**src/rtl/cache_port_arbiter.sv**
```systemverilog
// Two-requester (IFU / LSU) arbiter for the single CPU-side port of the data cache controller.
// Optional macro CACHE_ARB_LSU_PRIO_EN: LSU always wins a tie instead of round-robin.
module cache_port_arbiter #(
    parameter int unsigned ADDR_LEN       = 27,
    parameter int unsigned DATA_LEN       = 32,
    parameter int unsigned TIMEOUT_CYCLES = 4096,
    parameter int unsigned CNT_LEN        = 13
) (
    input  logic                clk,
    input  logic                rstn,
    input  logic                ifu_req,
    input  logic [ADDR_LEN-1:0] ifu_addr,
    output logic                ifu_ack,
    output logic [DATA_LEN-1:0] ifu_rdata,
    input  logic                lsu_req,
    input  logic                lsu_we,
    input  logic [ADDR_LEN-1:0] lsu_addr,
    input  logic [DATA_LEN-1:0] lsu_wdata,
    output logic                lsu_ack,
    output logic [DATA_LEN-1:0] lsu_rdata,
    output logic                cache_req,
    output logic                cache_rw,
    output logic [ADDR_LEN-1:0] cache_addr,
    output logic [DATA_LEN-1:0] cache_wdata,
    input  logic [DATA_LEN-1:0] cache_rdata,
    input  logic                cache_done,
    output logic                err
);

    typedef enum logic [1:0] {S_IDLE, S_BUSY, S_ACK} state_e;

    localparam logic GNT_IFU = 1'b0;
    localparam logic GNT_LSU = 1'b1;
    localparam logic [CNT_LEN-1:0] TIMEOUT_CNT = CNT_LEN'(TIMEOUT_CYCLES);

    state_e              state_q, state_d;
    logic                gnt_q, gnt_d;
    logic                last_grant_q, last_grant_d;
    logic                cache_req_q, cache_req_d;
    logic                cache_rw_q, cache_rw_d;
    logic [ADDR_LEN-1:0] cache_addr_q, cache_addr_d;
    logic [DATA_LEN-1:0] cache_wdata_q, cache_wdata_d;
    logic                ifu_ack_q, ifu_ack_d;
    logic                lsu_ack_q, lsu_ack_d;
    logic [DATA_LEN-1:0] ifu_rdata_q, ifu_rdata_d;
    logic [DATA_LEN-1:0] lsu_rdata_q, lsu_rdata_d;
    logic [CNT_LEN-1:0]  wd_cnt_q, wd_cnt_d;
    logic                err_q, err_d;
    logic                pick_lsu;

`ifdef CACHE_ARB_LSU_PRIO_EN
    assign pick_lsu = lsu_req;
`else
    // On a tie the requester that was not served last time wins.
    assign pick_lsu = lsu_req && (!ifu_req || (last_grant_q == GNT_IFU));
`endif

    always_comb begin
        state_d       = state_q;
        gnt_d         = gnt_q;
        last_grant_d  = last_grant_q;
        cache_req_d   = cache_req_q;
        cache_rw_d    = cache_rw_q;
        cache_addr_d  = cache_addr_q;
        cache_wdata_d = cache_wdata_q;
        ifu_ack_d     = 1'b0;
        lsu_ack_d     = 1'b0;
        ifu_rdata_d   = ifu_rdata_q;
        lsu_rdata_d   = lsu_rdata_q;
        wd_cnt_d      = wd_cnt_q;
        err_d         = err_q;

        unique case (state_q)
            S_IDLE: begin
                if (ifu_req || lsu_req) begin
                    gnt_d         = pick_lsu;
                    last_grant_d  = pick_lsu;
                    cache_addr_d  = pick_lsu ? lsu_addr : ifu_addr;
                    cache_wdata_d = pick_lsu ? lsu_wdata : '0;
                    cache_rw_d    = pick_lsu ? ~lsu_we : 1'b1;
                    cache_req_d   = 1'b1;
                    wd_cnt_d      = '0;
                    state_d       = S_BUSY;
                end
            end
            S_BUSY: begin
                wd_cnt_d = (wd_cnt_q == TIMEOUT_CNT) ? wd_cnt_q : wd_cnt_q + CNT_LEN'(1);
                if (wd_cnt_d == TIMEOUT_CNT) begin
                    err_d = 1'b1;
                end
                if (cache_done) begin
                    if (gnt_q == GNT_IFU) begin
                        ifu_rdata_d = cache_rdata;
                        ifu_ack_d   = 1'b1;
                    end else begin
                        if (cache_rw_q) begin
                            lsu_rdata_d = cache_rdata;
                        end
                        lsu_ack_d = 1'b1;
                    end
                    cache_req_d = 1'b0;
                    state_d     = S_ACK;
                end
            end
            S_ACK: begin
                // Idle cycle with cache_req low lets the cache controller clear its finish flag.
                state_d = S_IDLE;
            end
            default: begin
                state_d = S_IDLE;
            end
        endcase
    end

    always_ff @(posedge clk) begin
        if (!rstn) begin
            state_q       <= S_IDLE;
            gnt_q         <= GNT_IFU;
            last_grant_q  <= GNT_IFU;
            cache_req_q   <= 1'b0;
            cache_rw_q    <= 1'b1;
            cache_addr_q  <= '0;
            cache_wdata_q <= '0;
            ifu_ack_q     <= 1'b0;
            lsu_ack_q     <= 1'b0;
            ifu_rdata_q   <= '0;
            lsu_rdata_q   <= '0;
            wd_cnt_q      <= '0;
            err_q         <= 1'b0;
        end else begin
            state_q       <= state_d;
            gnt_q         <= gnt_d;
            last_grant_q  <= last_grant_d;
            cache_req_q   <= cache_req_d;
            cache_rw_q    <= cache_rw_d;
            cache_addr_q  <= cache_addr_d;
            cache_wdata_q <= cache_wdata_d;
            ifu_ack_q     <= ifu_ack_d;
            lsu_ack_q     <= lsu_ack_d;
            ifu_rdata_q   <= ifu_rdata_d;
            lsu_rdata_q   <= lsu_rdata_d;
            wd_cnt_q      <= wd_cnt_d;
            err_q         <= err_d;
        end
    end

    assign ifu_ack     = ifu_ack_q;
    assign ifu_rdata   = ifu_rdata_q;
    assign lsu_ack     = lsu_ack_q;
    assign lsu_rdata   = lsu_rdata_q;
    assign cache_req   = cache_req_q;
    assign cache_rw    = cache_rw_q;
    assign cache_addr  = cache_addr_q;
    assign cache_wdata = cache_wdata_q;
    assign err         = err_q;

endmodule

```
**config.mk**
```make
export PLATFORM = ihp-sg13g2
export DESIGN_NAME = cache_port_arbiter
export DESIGN_NICKNAME = d
export VERILOG_FILES = /design/src/rtl/cache_port_arbiter.sv
export SDC_FILE = /design/constraint.sdc
export NUM_CORES = 1
export LEC_CHECK = 0
export ABC_AREA = 1
export BUFFER_PORTS_ARGS = -buffer_cell sg13g2_buf_2
export CORE_MARGIN = 20
export CORE_UTILIZATION = 46
export DETAILED_ROUTE_END_ITERATION = 10
export HOLD_SLACK_MARGIN = 0.12
export PLACE_DENSITY = 0.83
export SLEW_MARGIN = 20
export SYNTH_ARGS = -nofsm -noshare
export SYNTH_HDL_FRONTEND = slang
export SYNTH_SLANG_ARGS = --single-unit
```
**constraint.sdc**
```tcl
create_clock -name clk -period 1.25 [get_ports clk]
set_input_delay 0.125 -clock clk [delete_from_list [all_inputs] [get_ports clk]]
set_output_delay 0.125 -clock clk [all_outputs]
set_load 0.1 [all_outputs]
```
==> impl_metrics.env, run 1 <==
export IMPL_p_leak_nw=529
export IMPL_setup_viol=5
export IMPL_p_int_mw=11.0
export IMPL_antenna_found_initial=0
export IMPL_regArea_sq_um=7060
export IMPL_cp_required_ns=1.50
export IMPL_gr_total_overflow=0
export IMPL_regToRegStartpoint="wd_cnt_q[0]"
export IMPL_drt_total_wl_um=37800
export IMPL_crit_slowest_cell="dfrbpq_2"
export IMPL_first_pass_iters=5
export IMPL_crit_path_start="wd_cnt_q[0]"
export IMPL_clk_latency_ns=0.37
export IMPL_grt_pass1_vias=7161
export IMPL_postRouteAntennaNets=0
export IMPL_placedCellCount=1135
export IMPL_worst_path_buf_inv=2
export IMPL_finalCritPeriodShare_pct=126
export IMPL_ys_types=26
export IMPL_post_dp_hpwl_um=23900
export IMPL_routed_via_density=5.65
export IMPL_report_final_slew_viol_count=0
export IMPL_cts_tree="done"
export IMPL_dieHeight_um=199
export IMPL_nets=1447
export IMPL_highest_signal_layer="Metal4"
export IMPL_switching_power_mw=3.25
export IMPL_track_usage_pct=12.1
export IMPL_ctsLongestPathBuffers=3
export IMPL_cts_buffers_inserted=49
export IMPL_vias=7555
export IMPL_tapCellCount=0
export IMPL_die_x_um=199
export IMPL_skew_ns=0.00761
export IMPL_fmax_ghz=0.635
export IMPL_arrival_ns=1.82
export IMPL_cts_root_buf="buf_8"
export IMPL_powerDensity_nw_per_um2=744
export IMPL_design_core_area_sq_um=24600
export IMPL_violations="max-fanout violations, negative setup slack"
export IMPL_avgSynthCellArea_sq_um=16.9
export IMPL_r2r_setup_slack_ns=-0.33
export IMPL_gp_congestion=0.575
export IMPL_io_pins=252
export IMPL_rows=41
export IMPL_multi_input_area_sq_um=3610
export IMPL_syn_inst=691
export IMPL_hold_viol=0
export IMPL_die_area_sq_um=39700
export IMPL_grt_pass1_wl_um=53600
export IMPL_cp_max_fo=3
export IMPL_rsz0062_at_grt="true"
export IMPL_worst_setup_path_end_kind="flop"
export IMPL_hold_ws_ns=0.132
export IMPL_drv_fanout=1
export IMPL_p_total_mw=14.3
export IMPL_outcome="complete, but fails checks"
export IMPL_most_common_layout_cells="buf_2 (277), tiehi (144), dfrbpq_1 (142)"
export IMPL_drive_gt1_share_pct=26.5
export IMPL_htree_levels=5
export IMPL_n_fill_cell=917
export IMPL_grt_start_max_net_pins=17
export IMPL_initial_core_util_pct=47.4
export IMPL_wl_metal3_um=14000
export IMPL_route_detailed_drc=0
export IMPL_critical_path_top_delay_family="simple AND/OR/NAND/NOR gates"
export IMPL_min_to="cache_addr[9]"
export IMPL_stdcell_count=1337
export IMPL_synth_yosys_seq_area_share_pct=60.4
export IMPL_relSlewSlack_pct=90.2
export IMPL_wl_per_cell_um=28.3
export IMPL_worstHoldStart="lsu_req"
export IMPL_path_clk_slew_ns=0.03
export IMPL_p_sw_share_pct=22.7
export IMPL_pwr_share_seq_pct=46.7
export IMPL_holdPathStages=5
export IMPL_first_iter_violations=648
export IMPL_drv_cap=0
export IMPL_final_common_cell="buf_2"
export IMPL_path_cells="nand2_2 > nor3_2 > nand4_1 > buf_2 > buf_1 > xnor2_1 > nor2_1 > nand2_1 > nor2_1 > nand3_1 > nor2_2 > nor2b_2 > nor2b_2"
export IMPL_antenna_diode_count=0
export IMPL_r2r_cells=13
export IMPL_wl_metal2_um=19400
export IMPL_max_stage_delay_ns=0.19
export IMPL_ys_ff_latch=144
export IMPL_irDropWorstVdd_mv=8.69
export IMPL_io_buffers=251
export IMPL_ys_flop_type="dfrbpq_1"
export IMPL_reg2reg_to="err"
export IMPL_wl_metal4_um=4480
export IMPL_worstSetupPathType="reg -> reg"
export IMPL_power_share_clock_pct=38.8
export IMPL_synth_warnings=1
export IMPL_fin_crit_ns=1.58
export IMPL_p_comb_share_pct=14.6
export IMPL_syn_area_sq_um=11700
export IMPL_areaGrowthSynthToFinish_pct=64.2
export IMPL_min_path_type="in -> reg"
export IMPL_worst_slew_pin_slew_ns=0.245
export IMPL_fin_ws_ns=-0.325
export IMPL_cp_start_kind="flop"
export IMPL_clock_sinks=144
## area by class of cell
type	instances	area share (%)
clock buffer	49	7.84
clock inverter	16	0.454
inverter	109	3.13
multi-input combinational	384	18.8
sequential	144	36.8
tie	144	5.45
timing repair buffer	491	27.5
## worst max path at each step
stage / to / depth (start not counted)
4_1_cts: err / 12
3_5_place_dp: err / 10
2_1_floorplan: err / 9
3_3_place_gp: err / 10
6_report: err / 13
5_1_grt: err / 13
## power groups by stage
stage | combinational (mW) | clock, mW | sequential, mW
6_report | 2.08 | 5.53 | 6.66
4_1_cts | 2.00 | 5.52 | 6.65
3_5_place_dp | 1.76 | 0 | 6.70
3_3_place_gp | 1.74 | 0 | 6.69
2_1_floorplan | 0.415 | 0 | 7.51
5_1_grt | 2.19 | 5.80 | 6.67
## sequential cells by signal, summed over array words and instances (netlist names)
name and flops:
cache_addr 27, cache_wdata 32, last_grant_q 1, lsu_ack 1, wd_cnt_q 13, cache_req 1
err 1, ifu_rdata 32, cache_rw 1, state_q 2, lsu_rdata 32, ifu_ack 1
## synth_stat cells (all sizes together) (2+ instances only)
cell type | instances | area share, %
o21ai | 65 | 5.0
nand2b | 6 | 0.47
nor3 | 7 | 0.79
a221oi | 28 | 3.5
xnor2 | 5 | 0.62
dfrbpq | 144 | 60
inv | 109 | 5.1
a21oi | 107 | 8.3
a22oi | 33 | 3.1
nand4 | 4 | 0.37
nor2b | 2 | 0.22
nand2 | 61 | 3.8
buf | 53 | 3.8
nand3 | 13 | 1.0
nor2 | 50 | 3.1
## cells by family after synthesis
family,Yosys count,synth area share (%)
compound gates,233,19.9
xor+xnor,6,0.746
buf+inv,162,8.87
flops,144,60.4
other cells,1,0.0621
simple gates,145,10.0
## metrics by stage
step                area (sq um)  setup slack [ns]  utilization (%)  setup TNS [ns]
floorplan                  12700           0.00787                -               0
finish                     19200            -0.325             77.9          -0.765
detailed placement         15400           -0.0963             62.5          -0.130
global placement           15400          -0.00405             62.5        -0.00405
global route               19200            -0.406             77.9           -1.27
CTS                        19000           -0.0498             77.2         -0.0498
## metal layers
metal   GRT usage, %  vias to the layer above
Metal1             -                     3570
Metal2          32.8                     3466
Metal3          15.6                      519
Metal4          2.41                        0
Metal5             0                        -
## tightest hold or removal path: stages
cell      delay (ns)
buf_2           0.07
nand2_2         0.06
inv_2           0.09
nand2_1         0.05
a221oi_1        0.06
## timing repair
item / CTS / global route
setup buffers: 5 / 11
setup endpoints to repair: 2 / 92
resized for setup: 2 / 25
hold buffers: 121 / 0
pin swaps: 6 / 12
hold endpoints to repair: 128 / 0
Note: power is estimated with default switching activity, not from simulation.
==> run 2: changes to the inputs <==
--- a/config.mk
+++ b/config.mk
@@ -8,10 +8,12 @@
 export ABC_AREA = 1
 export BUFFER_PORTS_ARGS = -buffer_cell sg13g2_buf_2
 export CORE_MARGIN = 20
-export CORE_UTILIZATION = 46
+export CORE_UTILIZATION = 45
+export CTS_BUF_LIST = sg13g2_buf_2
+export CTS_CLUSTER_SIZE = 8
 export DETAILED_ROUTE_END_ITERATION = 10
 export HOLD_SLACK_MARGIN = 0.12
-export PLACE_DENSITY = 0.83
+export PLACE_DENSITY = 0.82
 export SLEW_MARGIN = 20
 export SYNTH_ARGS = -nofsm -noshare
 export SYNTH_HDL_FRONTEND = slang
==> run 2 against run 1 <==
Net effect: the run still ends with max-fanout violations, negative setup slack unresolved; sequential share of layout area rose by 2.1 points; non-clock buffer count is 2 lower; cell count down 0.15%; cell area decreased by 5.4%; global-route usage is 0.73 points lower; register-to-register slack better by 0.19 ns; clock-buffer cell count is the same; setup slack better by 0.19 ns; power is 25% lower; flip-flop and latch count unchanged; combinational power hardly changed; fmax increased by 14%; largest power group unchanged.
==> impl_metrics.env, run 2 (synthesized netlist as in run 1, its figures left out) <==
export IMPL_antenna_diode_count=0
export IMPL_cp_required_ns=1.57
export IMPL_routed_via_density=5.33
export IMPL_outcome="complete, but fails checks"
export IMPL_route_detailed_drc=0
export IMPL_drv_fanout=1
export IMPL_nets=1445
export IMPL_grt_pass1_wl_um=51800
export IMPL_die_area_sq_um=40400
export IMPL_worstSetupPathType="reg -> reg"
export IMPL_postRouteAntennaNets=0
export IMPL_track_usage_pct=11.4
export IMPL_clk_latency_ns=0.43
export IMPL_cp_endpoint="err"
export IMPL_p_leak_nw=560
export IMPL_reg2reg_to="err"
export IMPL_design_core_area_sq_um=24900
export IMPL_stdcell_count=1335
export IMPL_fin_crit_ns=1.39
export IMPL_hold_viol=0
export IMPL_skew_ns=0.0195
export IMPL_antenna_found_initial=0
export IMPL_report_final_slew_viol_count=0
export IMPL_final_common_cell="buf_2"
export IMPL_cts_tree="done"
export IMPL_io_pins=252
export IMPL_final_util_pct=72.9
export IMPL_violations="max-fanout violations, negative setup slack"
export IMPL_fmax_ghz=0.721
export IMPL_rsz0062_at_grt="true"
export IMPL_post_dp_hpwl_um=23900
export IMPL_drv_cap=0
export IMPL_setup_viol=3
export IMPL_regArea_sq_um=7060
export IMPL_initial_core_util_pct=46.9
export IMPL_r2r_cells=12
export IMPL_worst_setup_path_end_kind="flop"
export IMPL_first_iter_violations=420
export IMPL_place_area_sq_um=15500
export IMPL_cp_max_fo=3
export IMPL_most_common_layout_cells="buf_2 (319), tiehi (144), dfrbpq_1 (142)"
export IMPL_design_area_sq_um=18200
export IMPL_io_buffers=251
export IMPL_grt_pass1_vias=7146
export IMPL_drt_total_wl_um=35100
export IMPL_dieHeight_um=201
export IMPL_grt_start_max_net_pins=17
export IMPL_gp_congestion=0.578
export IMPL_clock_sinks=144
export IMPL_powerDensity_nw_per_um2=587
export IMPL_cp_start_kind="flop"
export IMPL_min_path_type="in -> reg"
export IMPL_ctsLongestPathBuffers=3
export IMPL_die_x_um=201
export IMPL_path_clk_slew_ns=0.06
export IMPL_n_fill_cell=1101
export IMPL_wl_per_cell_um=26.3
export IMPL_arrival_ns=1.70
export IMPL_tapCellCount=0
export IMPL_cts_buffers_inserted=49
export IMPL_rows=41
export IMPL_regToRegStartpoint="wd_cnt_q[1]"
export IMPL_finalCritPeriodShare_pct=111
export IMPL_worst_slew_pin_slew_ns=0.238
export IMPL_multi_input_area_sq_um=3620
export IMPL_placedCellCount=1138
export IMPL_gr_total_overflow=0
export IMPL_cts_root_buf="buf_2"
export IMPL_drive_gt1_share_pct=26.5
export IMPL_fin_ws_ns=-0.136
export IMPL_areaGrowthSynthToFinish_pct=55.4
export IMPL_vias=7120
export IMPL_r2r_setup_slack_ns=-0.14
export IMPL_relSlewSlack_pct=90.5
export IMPL_crit_path_start="wd_cnt_q[1]"
export IMPL_htree_levels=5
export IMPL_first_pass_iters=5
export IMPL_irDropWorstVdd_mv=7.82
[run 2: cell types whose count changed in the layout (fill, tap and decap cells not counted), sizes merged]
| cell | before | now |
|---|---|---|
| buf | 419 | 414 |
| dlygate4sd3 | 121 | 124 |
[run 2: final cells by class]
| cell class | count | share of cell area (%) |
|---|---|---|
| Sequential cell | 144 | 38.9 |
| Tie cell | 144 | 5.76 |
| Clock inverter | 16 | 0.480 |
| Timing Repair Buffer | 489 | 29.2 |
| Multi-Input combinational cell | 384 | 19.9 |
| Inverter | 109 | 3.30 |
| Clock buffer | 49 | 2.45 |
[run 2: per-stage QoR]
stage / power [mW] / worst slack, ns / hold slack [ns] / setup TNS [ns]
finish: 10.7 / -0.136 / 0.261 / -0.246
global route: 11.0 / -0.248 / 0.187 / -0.996
CTS: 10.6 / -0.106 / 0.144 / -0.206
detailed placement: 8.47 / -0.0952 / 0.277 / -0.158
global placement: 8.43 / -0.0100 / 0.274 / -0.0100
floorplan: 7.92 / 0.00787 / 0.247 / 0
[run 2: layer usage]
metal,global-route usage (%),vias up,wire length [um]
Metal1,-,3554,-
Metal2,30.8,3290,19400
Metal3,15.5,276,13700
Metal4,1.12,0,1920
Metal5,0,-,0
[run 2: how the worst min path moves through the flow]
stage	from	endpoint	slack [ns]	cells past startpoint
final	lsu_wdata[12]	cache_wdata[12]	0.26	4
after global routing	lsu_wdata[12]	cache_wdata[12]	0.19	4
after global placement	ifu_rdata[7]	ifu_rdata[7]	0.27	2
after detailed placement	ifu_rdata[21]	ifu_rdata[21]	0.28	2
after CTS	ifu_req	cache_addr[6]	0.14	6
after floorplan	lsu_addr[0]	cache_addr[0]	0.25	2
[run 2: what timing repair did]
| action | in CTS | in global routing |
|---|---|---|
| setup buffers | 5 | 5 |
| hold buffers | 123 | 1 |
| hold endpoints to repair | 130 | 4 |
| gates resized for setup | 5 | 18 |
| endpoints found under the setup margin | 3 | 52 |
| pin swaps | 7 | 12 |
[run 2: worst max-delay path: stages, from the launching register on]
cell and delay [ns]:
dfrbpq_2 0.21, buf_1 0.08, nand3_1 0.12, nor3_2 0.15, xnor2_1 0.15, nand2_2 0.08
nor3_2 0.12, nand2_1 0.09, nor2_2 0.05, nand3_1 0.08, nor2_2 0.07, nor2b_2 0.04
nor2b_2 0.05
[run 2: where the power goes]
| part | internal (mW) | switching, mW | total, mW |
|---|---|---|---|
| logic | 0.645 | 1.44 | 2.08 |
| registers | 6.51 | 0.0899 | 6.60 |
| clock network | 0.810 | 1.16 | 1.97 |
==> run 3: changes to the inputs <==
--- a/config.mk
+++ b/config.mk
@@ -14,6 +14,7 @@
 export DETAILED_ROUTE_END_ITERATION = 10
 export HOLD_SLACK_MARGIN = 0.12
 export PLACE_DENSITY = 0.82
+export SETUP_SLACK_MARGIN = 0.05
 export SLEW_MARGIN = 20
 export SYNTH_ARGS = -nofsm -noshare
 export SYNTH_HDL_FRONTEND = slang
==> run 3 against run 2 <==
Net effect: critical path type unchanged; highest routed layer unchanged; the run still ends with max-fanout violations, negative setup slack unresolved; flip-flop and latch count unchanged; sequential power about the same; sequential share of layout area decreased by 0.65 points; largest cell class unchanged; clock-buffer cell count unchanged.
==> impl_metrics.env, run 3 (synthesized netlist as in run 1, its figures left out) <==
export IMPL_worst_slew_pin_slew_ns=0.238
export IMPL_violations="max-fanout violations, negative setup slack"
export IMPL_skew_ns=0.0324
export IMPL_hold_viol=0
export IMPL_powerDensity_nw_per_um2=581
export IMPL_cts_root_buf="buf_2"
export IMPL_tapCellCount=0
export IMPL_cts_buffers_inserted=49
export IMPL_setup_viol=2
export IMPL_n_fill_cell=1002
export IMPL_wl_metal2_um=19700
export IMPL_cts_tree="done"
export IMPL_outcome="complete, but fails checks"
export IMPL_cp_start_kind="flop"
export IMPL_path_cells="nand3_1 > nor3_2 > nand4_1 > nor3_2 > xnor2_1 > nand3_1 > nor2_2 > nor2b_2 > nor2b_2"
export IMPL_p_total_mw=10.7
export IMPL_die_x_um=201
export IMPL_fin_crit_ns=1.36
export IMPL_critical_path_top_delay_family="simple AND/OR/NAND/NOR gates"
export IMPL_ctsLongestPathBuffers=3
export IMPL_initial_core_util_pct=46.9
export IMPL_placedCellCount=1134
export IMPL_postRouteAntennaNets=0
export IMPL_antenna_diode_count=0
export IMPL_nets=1449
export IMPL_regArea_sq_um=7060
export IMPL_report_final_slew_viol_count=0
export IMPL_grt_start_max_net_pins=17
export IMPL_irDropWorstVdd_mv=7.47
export IMPL_gr_total_overflow=0
export IMPL_relSlewSlack_pct=90.5
export IMPL_htree_levels=5
export IMPL_multi_input_area_sq_um=3670
export IMPL_crit_slowest_cell="dfrbpq_2"
export IMPL_design_core_area_sq_um=24900
export IMPL_drt_total_wl_um=36700
export IMPL_min_path_type="in -> reg"
export IMPL_worst_setup_path_end_kind="flop"
export IMPL_wl_per_cell_um=27.4
export IMPL_route_detailed_drc=0
export IMPL_fmax_ghz=0.733
export IMPL_track_usage_pct=11.7
export IMPL_rsz0062_at_grt="true"
export IMPL_rows=41
export IMPL_cp_required_ns=1.56
export IMPL_vias=7431
export IMPL_grt_pass1_wl_um=52900
export IMPL_dieHeight_um=201
export IMPL_fin_ws_ns=-0.114
export IMPL_die_area_sq_um=40400
export IMPL_post_dp_hpwl_um=24000
export IMPL_grt_pass1_vias=7146
export IMPL_path_clk_slew_ns=0.07
export IMPL_stdcell_count=1339
export IMPL_routed_via_density=5.55
export IMPL_wl_metal4_um=3020
export IMPL_worst_path_buf_inv=0
export IMPL_drv_cap=0
export IMPL_arrival_ns=1.68
export IMPL_max_stage_delay_ns=0.21
export IMPL_io_buffers=251
export IMPL_worstSetupPathType="reg -> reg"
export IMPL_first_pass_iters=6
export IMPL_drv_fanout=1
export IMPL_antenna_found_initial=0
export IMPL_finalCritPeriodShare_pct=109
export IMPL_r2r_setup_slack_ns=-0.11
export IMPL_p_leak_nw=562
export IMPL_areaGrowthSynthToFinish_pct=58.2
export IMPL_wl_metal3_um=14000
export IMPL_first_iter_violations=582
export IMPL_clk_latency_ns=0.45
export IMPL_gp_congestion=0.580
export IMPL_cp_max_fo=3
export IMPL_final_common_cell="buf_2"
export IMPL_clock_sinks=144
export IMPL_io_pins=252
export IMPL_drive_gt1_share_pct=28.2
export IMPL_most_common_layout_cells="buf_2 (320), tiehi (144), dfrbpq_1 (140)"
[run 3: layout make-up]
cell class                      count  area share [%]
Sequential cell                   144            38.2
Timing Repair Buffer              493            30.1
Multi-Input combinational cell    384            19.9
Tie cell                          144            5.66
Inverter                          109            3.25
Clock buffer                       49            2.41
Clock inverter                     16           0.471
[run 3: metal layers]
layer	up-vias	GRT usage (%)	share of wire, %
Metal5	-	0	0
Metal4	0	2.03	8.2
Metal3	396	15.4	38
Metal2	3471	31.4	54
Metal1	3564	-	-
[run 3: path summary, 6_finish.rpt]
kind                      from        endpoint  depth (start not counted)
setup / recovery   wd_cnt_q[0]             err                          9
hold / removal    lsu_addr[26]  cache_addr[26]                          4
setup reg to reg   wd_cnt_q[0]             err                          9
hold reg to reg   lsu_rdata[1]    lsu_rdata[1]                          2
[run 3: through the flow]
| step | TNS, ns | instance area (sq um) | hold WS [ns] | utilization (%) | setup WS, ns |
|---|---|---|---|---|---|
| floorplan | 0 | 12700 | 0.247 | - | 0.0159 |
| global placement | -0.0158 | 15400 | 0.274 | 61.9 | -0.0134 |
| global route | -0.823 | 18500 | 0.182 | 74.1 | -0.260 |
| finish | -0.209 | 18500 | 0.253 | 74.1 | -0.114 |
| detailed placement | -0.0894 | 15400 | 0.277 | 61.9 | -0.0523 |
| CTS | -0.121 | 18100 | 0.236 | 72.5 | -0.0712 |
[run 3: worst min-delay path: stages]
cell           delay, ns
dlygate4sd3_1       0.36
buf_2               0.08
nand2_1             0.04
a221oi_1            0.06
[run 3: power breakdown]
| group | switching (mW) | internal (mW) |
|---|---|---|
| registers | 0.0942 | 6.51 |
| clock network | 1.21 | 0.810 |
| logic | 1.45 | 0.664 |
[run 3: timing repair]
action                     4_1_cts  5_1_grt
pin swaps                        1       20
hold endpoints to repair       129        0
hold buffers                   126        0
setup buffers                    8       12
resized for setup                4       60
setup endpoints to repair       16       88
